### src/rtl/hello_scroller.sv
`timescale 1ns/1ps
// hello_scroller: scrolls a writable message of 3-bit character codes across N_DIGITS
// active-low seven-segment digits. Define HELLO_SCROLL_BLINK_EN to add the blink input.
module hello_scroller #(
  parameter int N_DIGITS  = 5,
  parameter int MSG_LEN   = 8,
  parameter int TICK_DIV  = 25000000,
  parameter int WRAP_HOLD = 2
) (
  input  logic                       clk,
  input  logic                       rst_n,
  input  logic                       run,
  input  logic                       dir,
  input  logic                       step,
  input  logic                       wr_en,
  input  logic [$clog2(MSG_LEN)-1:0] wr_addr,
  input  logic [2:0]                 wr_data,
`ifdef HELLO_SCROLL_BLINK_EN
  input  logic                       blink,
`endif
  output logic [7*N_DIGITS-1:0]      hex,
  output logic [$clog2(MSG_LEN)-1:0] offset,
  output logic                       tick
);
  localparam int AW = $clog2(MSG_LEN);
  localparam int PW = $clog2(TICK_DIV);
  localparam int HW = (WRAP_HOLD > 1) ? $clog2(WRAP_HOLD) : 1;

  typedef enum logic [1:0] {STOP, SCROLL, HOLD} state_t;

  state_t                state;
  logic [PW-1:0]         presc;
  logic [HW-1:0]         hold_cnt;
  logic [2:0]            msg [MSG_LEN];
  logic [7*N_DIGITS-1:0] disp;
  logic                  force_blank;

  function automatic logic [6:0] seg_of(input logic [2:0] code);
    case (code)
      3'b000:  return 7'b1001000;
      3'b001:  return 7'b0110000;
      3'b010:  return 7'b1110001;
      3'b011:  return 7'b0000001;
      default: return 7'b1111111;
    endcase
  endfunction

  function automatic logic [2:0] reset_code(input int i);
    case (i)
      0:       return 3'b000;
      1:       return 3'b001;
      2:       return 3'b010;
      3:       return 3'b010;
      4:       return 3'b011;
      default: return 3'b100;
    endcase
  endfunction

  function automatic logic [AW-1:0] advance(input logic [AW-1:0] cur, input logic d);
    if (!d) return (int'(cur) == MSG_LEN - 1) ? '0 : cur + 1'b1;
    else    return (cur == '0) ? AW'(MSG_LEN - 1) : cur - 1'b1;
  endfunction

  function automatic logic [AW-1:0] msg_idx(input logic [AW-1:0] off, input int j);
    return AW'((int'(off) + j) % MSG_LEN);
  endfunction

  assign tick = (presc == PW'(TICK_DIV - 1));

  always_ff @(posedge clk or negedge rst_n) begin
    if (!rst_n)    presc <= '0;
    else if (tick) presc <= '0;
    else           presc <= presc + 1'b1;
  end

  // Out-of-range addresses exist only when MSG_LEN is not a power of two.
  always_ff @(posedge clk or negedge rst_n) begin
    if (!rst_n) begin
      for (int i = 0; i < MSG_LEN; i++) msg[i] <= reset_code(i);
    end else if (wr_en && (int'(wr_addr) < MSG_LEN)) begin
      msg[wr_addr] <= wr_data;
    end
  end

  always_ff @(posedge clk or negedge rst_n) begin
    if (!rst_n) begin
      state    <= STOP;
      offset   <= '0;
      hold_cnt <= '0;
    end else begin
      case (state)
        STOP: begin
          if (run)       state  <= SCROLL;
          else if (step) offset <= advance(offset, dir);
        end
        SCROLL: begin
          if (!run) begin
            state <= STOP;
          end else if (tick) begin
            offset <= advance(offset, dir);
            if (advance(offset, dir) == '0 && WRAP_HOLD > 0) begin
              state    <= HOLD;
              hold_cnt <= '0;
            end
          end
        end
        HOLD: begin
          // The tick that ends the hold only re-enters SCROLL; the next tick advances.
          if (!run) begin
            state    <= STOP;
            hold_cnt <= '0;
          end else if (tick) begin
            if (int'(hold_cnt) == WRAP_HOLD - 1) begin
              state    <= SCROLL;
              hold_cnt <= '0;
            end else begin
              hold_cnt <= hold_cnt + 1'b1;
            end
          end
        end
        default: state <= STOP;
      endcase
    end
  end

  // Leftmost digit (N_DIGITS-1) shows the entry at the current offset.
  always_comb begin
    disp = '1;
    for (int k = 0; k < N_DIGITS; k++) begin
      disp[7*k +: 7] = seg_of(msg[msg_idx(offset, N_DIGITS - 1 - k)]);
    end
  end

`ifdef HELLO_SCROLL_BLINK_EN
  logic phase;

  always_ff @(posedge clk or negedge rst_n) begin
    if (!rst_n)    phase <= 1'b0;
    else if (tick) phase <= ~phase;
  end

  assign force_blank = blink & phase;
`else
  assign force_blank = 1'b0;
`endif

  always_ff @(posedge clk or negedge rst_n) begin
    if (!rst_n)           hex <= '1;
    else if (force_blank) hex <= '1;
    else                  hex <= disp;
  end
endmodule

### config.mk
export PLATFORM = ihp-sg13g2
export DESIGN_NAME = hello_scroller
export DESIGN_NICKNAME = d
export VERILOG_FILES = /design/src/rtl/hello_scroller.sv
export SDC_FILE = /design/constraint.sdc
export NUM_CORES = 1
export LEC_CHECK = 0
export ABC_AREA = 0
export BUFFER_PORTS_ARGS = -buffer_cell sg13g2_buf_2
export CORE_ASPECT_RATIO = 1.4
export CORE_MARGIN = 20
export CORE_UTILIZATION = 45
export DETAILED_ROUTE_END_ITERATION = 6
export GPL_ROUTABILITY_DRIVEN = 0
export PLACE_DENSITY = 0.65
export RECOVER_POWER = 50
export SYNTH_ARGS = -nofsm -noshare
export SYNTH_HDL_FRONTEND = slang
export SYNTH_SLANG_ARGS = --single-unit
export TNS_END_PERCENT = 10
### constraint.sdc
create_clock -name clk -period 3.1 [get_ports clk]
set_input_delay 0.775 -clock clk [delete_from_list [all_inputs] [get_ports clk]]
set_output_delay 0.775 -clock clk [all_outputs]
set_load 0.01 [all_outputs]
==> reports/results.ini, run 1 <==
[timing]
period_needed_ns=2.123
setup_viol=0
drv_fanout=1
hold_viol=0
rsz0062_at_grt=no
worstMarginPinSlew_ns=0.4088
finalCritPeriodShare=0.6847
slew_viol_final=0
skew_ns=0.005721
slew_headroom=0.8370
fin_setup_tns_ns=0
fmax_mhz=471.1

[detailed_routing]
first_iter_violations=141
dr.pass1.iters=4
route.detailed.drc=0
drt-total-wl_um=12390
antenna_left=0
wl_metal3_um=4187
num_vias=2999
wl_metal2_um=7725
viasPerCell=6.120
dr_wl_metal4_um=474
wl_per_cell_um=25.28

[floorplanning]
n_tap_cell=0
core_area_mm2=0.01599
row_count=39
die_h_um=192.7
io_pins=51
dieArea_mm2=0.02872
die_x_um=149.1
initial_core_util=0.4685

[logic_synthesis]
ys_ff_latch=80
syn_avg_cell_area_um2=17.59
ys_types=28
syn_area_mm2=0.007492
synth_cells=426
syn_nets=438
yosys_warnings=1
yosysSeqAreaShare=0.5232

[critical_path]
path_class=flip-flop to output port
cp.arrival_ns=1.35
worstSetupEndpointType=output port
crit_required_ns=2.32
cp-start-kind=flip-flop
cp_max_fo=6

[clock_tree]
cts_made_buffers=17
htreeDepth=4
cts_buffer_depth=2
cts-root-buf=buf_8
cts_setup_buffers=0
cts_sinks=80
clock_latency_ns=0.29
cts_resized=0
clkTransAtPathRegs_ns=0.03
cts_hold_buffers=0
cts_tree=built

[worst_hold_path]
hold_class=flip-flop to flip-flop

[power]
power_switching_uw=998.4
p_per_area_mw_per_mm2=473.3
internal_power_mw=3.081
p_leak_nw=513.8
clkPwrFrac=0.264
switching_share=0.2447
comb_power_share=0.292
pwr-share-seq=0.444
ir_worst_vdd_mv=7.367

[finish]
final_area_mm2=0.008620
diodes=0
multi_input_area_mm2=0.003025
fin_nets=504
drive_gt1_frac=0.1265
area_growth_syn_to_layout_pct=15.06
regArea_mm2=0.003919
fillCellCount=881

[outcome]
status=finished with violations
violations=fanout limit

[global_routing]
grt_max_degree=17
grt-ovfl-total=0
grt_pass1_vias=2868
antenna_found_initial=0
grt_use_total=0.06173
grt_pass1_wl_um=19190

[place]
dpl.hpwl_um=9980
place_area_mm2=0.007898
port-buffer-count=50

[run]
maxCapViolCount=0

==> cell usage in the layout (no fill, tap or decap), drive strengths merged, types with 8 or more instances in the layout <==
master and n:
a21oi 13, a22oi 9, buf 96, and2 8, mux4 13, dfrbpq 80, nand2 40, xnor2 14
nand3 13, o21ai 31, nor2 49, inv 51, mux2 18, xor2 19, nor2b 10
==> cell usage after synthesis <==
cell type  count  area share
nor2b_1       10       0.012
buf_8          1      0.0031
nor4_1         2      0.0029
nor3_2         1      0.0022
and2_1         8      0.0097
a22oi_1        9       0.013
buf_2          6      0.0073
nand3b_1       1      0.0017
mux2_1        18       0.044
nor2_2         4      0.0058
nand2b_1       2      0.0024
o21ai_1       31       0.038
a221oi_1       2      0.0039
inv_1         51       0.037
nand3_1       13       0.016
nor2_1        45       0.044
a21oi_1       13       0.016
or2_1          2      0.0024
xnor2_1       14       0.027
buf_1         25       0.024
and4_1         3      0.0058
xor2_1        19       0.037
dfrbpq_1      80        0.52
nor3_1         5      0.0061
nand4_1        6      0.0087
and3_1         2      0.0034
nand2_1       40       0.039
mux4_1        13       0.066
==> registers in the layout, summed over array words and instances (netlist names) <==
register	count
offset	3
hold_cnt	1
hex	25
state	2
msg	24
presc	25
==> path summary, 6_finish.rpt <==
| path | startpoint | end | slack [ns] | cells past startpoint |
|---|---|---|---|---|
| setup / recovery | presc[0] | tick | 0.98 | 4 |
| hold / removal | presc[5] | presc[5] | 0.28 | 1 |
| setup reg to reg | presc[0] | presc[24] | 1.46 | 6 |
| hold reg to reg | presc[5] | presc[5] | 0.28 | 1 |
| max in group asynchronous | rst_n | presc[15] | 1.54 | 4 |
| min in group asynchronous | rst_n | hex[14] | 0.80 | 1 |
==> kinds of logic (layout without fill, tap and decap cells) <==
kind of cell    count (synthesis)  after routing  synth area share
simple gates                  144            144            0.1613
buf+inv                        83            147           0.07169
flops                          80             80            0.5232
compound gates                 55             55           0.07019
xor+xnor                       33             33           0.06394
mux                            31             31            0.1097
==> through the flow <==
stage	hold WS, ns	setup slack, ns	total power [mW]	std cells	utilization
after global routing	0.2832	0.9049	4.286	490	0.5390
final	0.2784	0.9774	4.080	490	0.5390
after detailed placement	0.2743	1.321	3.040	473	0.4939
after CTS	0.2820	0.9860	4.128	490	0.5407
after floorplan	0.2560	1.331	2.671	426	-
after global placement	0.2665	1.366	3.016	473	0.4939
==> cell type report <==
type | instances | area share
sequential | 80 | 0.4546
multi-input combinational | 263 | 0.3509
timing repair buffer | 79 | 0.07535
inverter | 51 | 0.03220
clock buffer | 17 | 0.08693
==> critical path, stage by stage, from the launching register on <==
cell and delay [ns]:
dfrbpq_1 0.22, nand4_1 0.24, nor2_1 0.21, and4_1 0.27, buf_2 0.12
==> layer usage <==
layer | global-route usage | up-vias | part of all wire
Metal2 | 0.1837 | 1318 | 0.62
Metal5 | 0 | - | 0
Metal1 | - | 1604 | -
Metal3 | 0.07526 | 77 | 0.34
Metal4 | 0.001455 | 0 | 0.038
==> power by group through the flow <==
stage	logic (mW)	clock network, mW	registers (mW)
final	1.19	1.08	1.81
after floorplan	0.873	0	1.80
after detailed placement	1.21	0	1.83
after CTS	1.22	1.09	1.82
after global placement	1.19	0	1.83
after global routing	1.33	1.13	1.83
Power figures use the tool's default switching activity.
==> inputs of run 2 (changes only) <==
--- a/config.mk
+++ b/config.mk
@@ -12,7 +12,7 @@
 export CORE_UTILIZATION = 45
 export DETAILED_ROUTE_END_ITERATION = 6
 export GPL_ROUTABILITY_DRIVEN = 0
-export PLACE_DENSITY = 0.65
+export PLACE_DENSITY = 0.67
 export RECOVER_POWER = 50
 export SYNTH_ARGS = -nofsm -noshare
 export SYNTH_HDL_FRONTEND = slang
==> constraint.sdc (replaced) <==
create_clock -name clk -period 1.9 [get_ports clk]
set_input_delay 0.475 -clock clk [delete_from_list [all_inputs] [get_ports clk]]
set_output_delay 0.475 -clock clk [all_outputs]
set_load 0.01 [all_outputs]
==> run 2 against run 1 <==
- the run still ends with fanout limit unresolved
- via count grew 1.1%
- critical path type unchanged
- wire length grew 0.82%
- total power grew 64%
- largest cell class unchanged
- setup slack lost 0.78 ns
- worst hold slack gained 0.0025 ns
- critical path depth is the same
- count of clock-buffer cells in the layout is the same
- first-iteration DRC count grew 28%
==> reports/results.ini, run 2 (synthesized netlist as in run 1, its figures left out) <==
[detailed_routing]
num_vias=3033
wl_per_cell_um=25.38
drt-total-wl_um=12490
antenna_left=0
viasPerCell=6.165
dr.pass1.iters=4
route.detailed.drc=0
first_iter_violations=180

[finish]
multi_input_area_mm2=0.003035
layout_common_cells=80 x dfrbpq_1, 51 x inv_1, 48 x buf_2
final_common_cell=dfrbpq_1
reg.largest.list=hex (25), presc (25), msg (24)
fillCellCount=849
drive_gt1_frac=0.1423
diodes=0
fin_cells=492
area_growth_syn_to_layout_pct=15.55
postLayoutCoreUtil=0.5413
regArea_mm2=0.003919
fin_nets=506

[timing]
slew_viol_final=0
setup_slack_ns=0.1997
worstMarginPinSlew_ns=0.4235
fmax_mhz=588.1
setup_viol=0
fin_setup_tns_ns=0
rsz0062_at_grt=no
slew_headroom=0.8311
skew_ns=0.005272
drv_fanout=1
finalCritPeriodShare=0.8949
hold_viol=0
period_needed_ns=1.700

[place]
port-buffer-count=50
dpl.hpwl_um=9926
dpl.cell_count=475
preCtsSetupSlack_ns=0.3852

[power]
internal_power_mw=5.034
ir_worst_vdd_mv=6.288
pwr-share-seq=0.443
comb_power_share=0.292
power_switching_mw=1.649
p_leak_nw=517.3
clkPwrFrac=0.265
p_per_area_mw_per_mm2=772.0
switching_share=0.2468

[critical_path]
cp_max_fo=5
cp.arrival_ns=1.23
cpPeakStageDelay_ns=0.26
cp_top_family=simple AND/OR/NAND/NOR gates
cp.depth=4
cp-start-kind=flip-flop
r2r_cells=6
cp_cell_sequence=nand4_1, nor2_2, and4_1, buf_2
crit_required_ns=1.42
worstSetupEndpointType=output port
cp_num_buf_inv=1
crit_slowest_cell=nand4_1
path_class=flip-flop to output port

[floorplanning]
n_tap_cell=0
initial_core_util=0.4685
die_x_um=149.1
die_h_um=192.7
dieArea_mm2=0.02872
io_pins=51
row_count=39
core_area_mm2=0.01599

[worst_hold_path]
holdPathStages=1
hold_class=flip-flop to flip-flop

[clock_tree]
htreeDepth=4
cts_resized=0
cts_tree=built
cts_made_buffers=17
cts-root-buf=buf_8
cts_setup_buffers=0
cts_buffer_depth=2
cts_sinks=80
cts_hold_buffers=0
clkTransAtPathRegs_ns=0.03
clock_latency_ns=0.29

[global_routing]
grt-ovfl-total=0
grt_pass1_vias=3066
grt_max_degree=17
grt_use_total=0.06257
grt_pass1_wl_um=19840
antenna_found_initial=0

[outcome]
violations=fanout limit
status=finished with violations

[run]
maxCapViolCount=0

## run 2: changes by cell type in the layout (fill, tap and decap cells not counted), sizes merged
cell / change
buf: +2
## run 2: worst paths after layout
path	slack (ns)	endpoint	start
max	0.20	tick	presc[0]
min	0.28	presc[5]	presc[5]
max reg2reg	0.38	presc[22]	presc[0]
min reg2reg	0.28	presc[5]	presc[5]
max in group asynchronous	0.89	msg[13]	rst_n
min in group asynchronous	0.47	msg[2]	rst_n
## run 2: area by class of cell
type	instances	share of cell area
flip-flops and latches	80	0.4527
multi-input cells	263	0.3507
inverters	51	0.03207
clock buffers	17	0.08656
repair buffers	81	0.07797
## run 2: per-stage QoR
stage	hold slack, ns	total power, mW	cell area [um^2]
final	0.2809	6.683	8657
after global routing	0.3007	7.025	8657
after CTS	0.2821	6.734	8662
after detailed placement	0.2685	4.945	7913
after global placement	0.2739	4.911	7913
after floorplan	0.2560	4.357	7492
## run 2: power by group through the flow
stage               clock (mW)  combinational (mW)  sequential [mW]
global route              1.87                2.16             2.99
detailed placement           0                1.96             2.98
CTS                       1.80                1.97             2.97
floorplan                    0                1.43             2.93
global placement             0                1.93             2.98
finish                    1.77                1.95             2.96
## run 2: layer usage
layer / routed length [um] / vias to the layer above / track usage
Metal4: 366 / 0 / 0.001132
Metal3: 4365 / 70 / 0.08196
Metal1: - / 1608 / -
Metal2: 7756 / 1355 / 0.1791
Metal5: 0 / - / 0
## run 2: worst register-to-register path, stage by stage (launching register included)
cell      delay, ns
dfrbpq_1       0.23
nand4_1        0.26
nor3_2         0.21
and4_1         0.31
nand4_1        0.17
xor2_1         0.14
nor2_2         0.07
==> inputs of run 3 (changes only) <==
--- a/config.mk
+++ b/config.mk
@@ -14,6 +14,7 @@
 export GPL_ROUTABILITY_DRIVEN = 0
 export PLACE_DENSITY = 0.67
 export RECOVER_POWER = 50
+export SETUP_SLACK_MARGIN = 0.4
 export SYNTH_ARGS = -nofsm -noshare
 export SYNTH_HDL_FRONTEND = slang
 export SYNTH_SLANG_ARGS = --single-unit
==> run 3 against run 2 <==
- the flow still finishes with violations (fanout limit)
- via count increased by 2.1%
- register-to-register slack got worse by 0.04 ns
- sequential share of layout area decreased by 0.49 points
- first-iteration DRC count decreased by 5.6%
- count of clock-buffer cells in the layout unchanged
- die area unchanged
- global-route usage about the same
- wire length increased by 1.9%
- sequential power about the same
- critical endpoint is now presc[22]
- largest cell class unchanged
==> reports/results.ini, run 3 (synthesized netlist as in run 1, its figures left out) <==
[power]
p_leak_nw=511.0
switching_share=0.2464
p_per_area_mw_per_mm2=762.5
power.total_mw=6.685
ir_worst_vdd_mv=10.50
clkPwrFrac=0.265
pwr-share-seq=0.443
comb_power_share=0.292
power_switching_mw=1.647
internal_power_mw=5.037

[critical_path]
cp_cell_sequence=nand4_1, buf_1, buf_1, nor3_2, and4_2, nand4_1, xor2_1, nor2_2
r2r-end=presc[22]
r2r_start=presc[0]
reg2reg_slack_ns=0.34
r2r_cells=8
crit_required_ns=2.07
cp.arrival_ns=1.73
cp-start-kind=flip-flop
cp_max_fo=8
path_class=flip-flop to flip-flop
crit_slowest_cell=and4_2
worstSetupEndpointType=flip-flop
cpPeakStageDelay_ns=0.29

[clock_tree]
cts_hold_buffers=0
cts_made_buffers=17
htreeDepth=4
clock_latency_ns=0.30
cts_buffer_depth=2
clkTransAtPathRegs_ns=0.03
cts_tree=built
cts_sinks=80
cts-root-buf=buf_8

[detailed_routing]
route.detailed.drc=0
drt-total-wl_um=12730
antenna_left=0
viasPerCell=6.147
first_iter_violations=170
wl_per_cell_um=25.26
num_vias=3098
dr.pass1.iters=4

[global_routing]
grt_pass1_vias=3091
antenna_found_initial=0
grt_max_degree=17
grt-ovfl-total=0
grt_pass1_wl_um=19980
grt_use_total=0.06303

[finish]
drive_gt1_frac=0.1528
fillCellCount=847
final_common_cell=dfrbpq_1
layout_common_cells=76 x dfrbpq_1, 51 x inv_1, 48 x buf_2
area_growth_syn_to_layout_pct=17.03
fin_nets=518
fin_cells=504
diodes=0
reg.largest.list=hex (25), presc (25), msg (24)

[floorplanning]
n_tap_cell=0
core_area_mm2=0.01599
dieArea_mm2=0.02872
io_pins=51
initial_core_util=0.4685
die_h_um=192.7
die_x_um=149.1
row_count=39

[timing]
finalCritPeriodShare=0.8235
hold_slack_ns=0.2807
period_needed_ns=1.565
slew_headroom=0.8298
drv_fanout=1
hold_viol=0
worstMarginPinSlew_ns=0.4268
rsz0062_at_grt=yes
fmax_mhz=639.1
skew_ns=0.005333
setup_viol=0
fin_setup_tns_ns=0
slew_viol_final=0

[run]
maxCapViolCount=0

[worst_hold_path]
holdPathStages=1
hold_class=flip-flop to flip-flop
whs_endpoint=presc[5]
min-delay-start=presc[5]

[place]
port-buffer-count=50
dpl.cell_count=475
dpl.hpwl_um=9926

[outcome]
violations=fanout limit
status=finished with violations

-- run 3: what timing repair did --
action,CTS,global route
pin swaps,5,5
endpoints found under the setup margin,5,19
gates resized for setup,4,4
setup buffers,6,6
-- run 3: metrics by stage --
| step | area [um^2] | worst slack (ns) | utilization |
|---|---|---|---|
| CTS | 8722 | 0.3490 | 0.5454 |
| floorplan | 7492 | 0.4312 | - |
| finish | 8767 | 0.3353 | 0.5482 |
| detailed placement | 7913 | 0.3852 | 0.4948 |
| global route | 8767 | 0.2702 | 0.5482 |
| global placement | 7913 | 0.4286 | 0.4948 |
-- run 3: area by class of cell --
class / instances / area [um^2] / area share
Sequential cell: 80 / 3926 / 0.4478
Multi-Input combinational cell: 263 / 3052 / 0.3481
Timing Repair Buffer: 93 / 762.0 / 0.08692
Clock buffer: 17 / 749.3 / 0.08547
Inverter: 51 / 277.6 / 0.03166
-- run 3: power groups by stage --
| stage | registers, mW | logic, mW | clock network (mW) |
|---|---|---|---|
| 2_1_floorplan | 2.93 | 1.43 | 0 |
| 3_3_place_gp | 2.98 | 1.93 | 0 |
| 3_5_place_dp | 2.98 | 1.96 | 0 |
| 4_1_cts | 2.97 | 1.97 | 1.80 |
| 5_1_grt | 2.99 | 2.17 | 1.87 |
| 6_report | 2.96 | 1.95 | 1.77 |
-- run 3: worst max path at each step --
stage	depth (start not counted)	slack, ns	to	from
after floorplan	5	0.43	tick	presc[0]
after detailed placement	7	0.39	offset[1]	presc[0]
after CTS	4	0.35	tick	presc[16]
after global placement	8	0.43	hex[12]	offset[1]
after global routing	8	0.27	presc[22]	presc[0]
final	8	0.34	presc[22]	presc[0]
-- run 3: worst max-delay path, delay by kind of cell, from the launching register on --
kind	cells	cell delay [ns]
flops	1	0.23
simple gates	5	0.88
buf+inv	2	0.21
xor+xnor	1	0.14
-- run 3: metal layers --
layer | up-vias | wire length, um | global-route usage | share of wire
Metal1 | 1631 | - | - | -
Metal2 | 1377 | 7752 | 0.1790 | 0.61
Metal3 | 90 | 4402 | 0.08196 | 0.35
Metal4 | 0 | 574 | 0.003395 | 0.045
Metal5 | - | 0 | 0 | 0
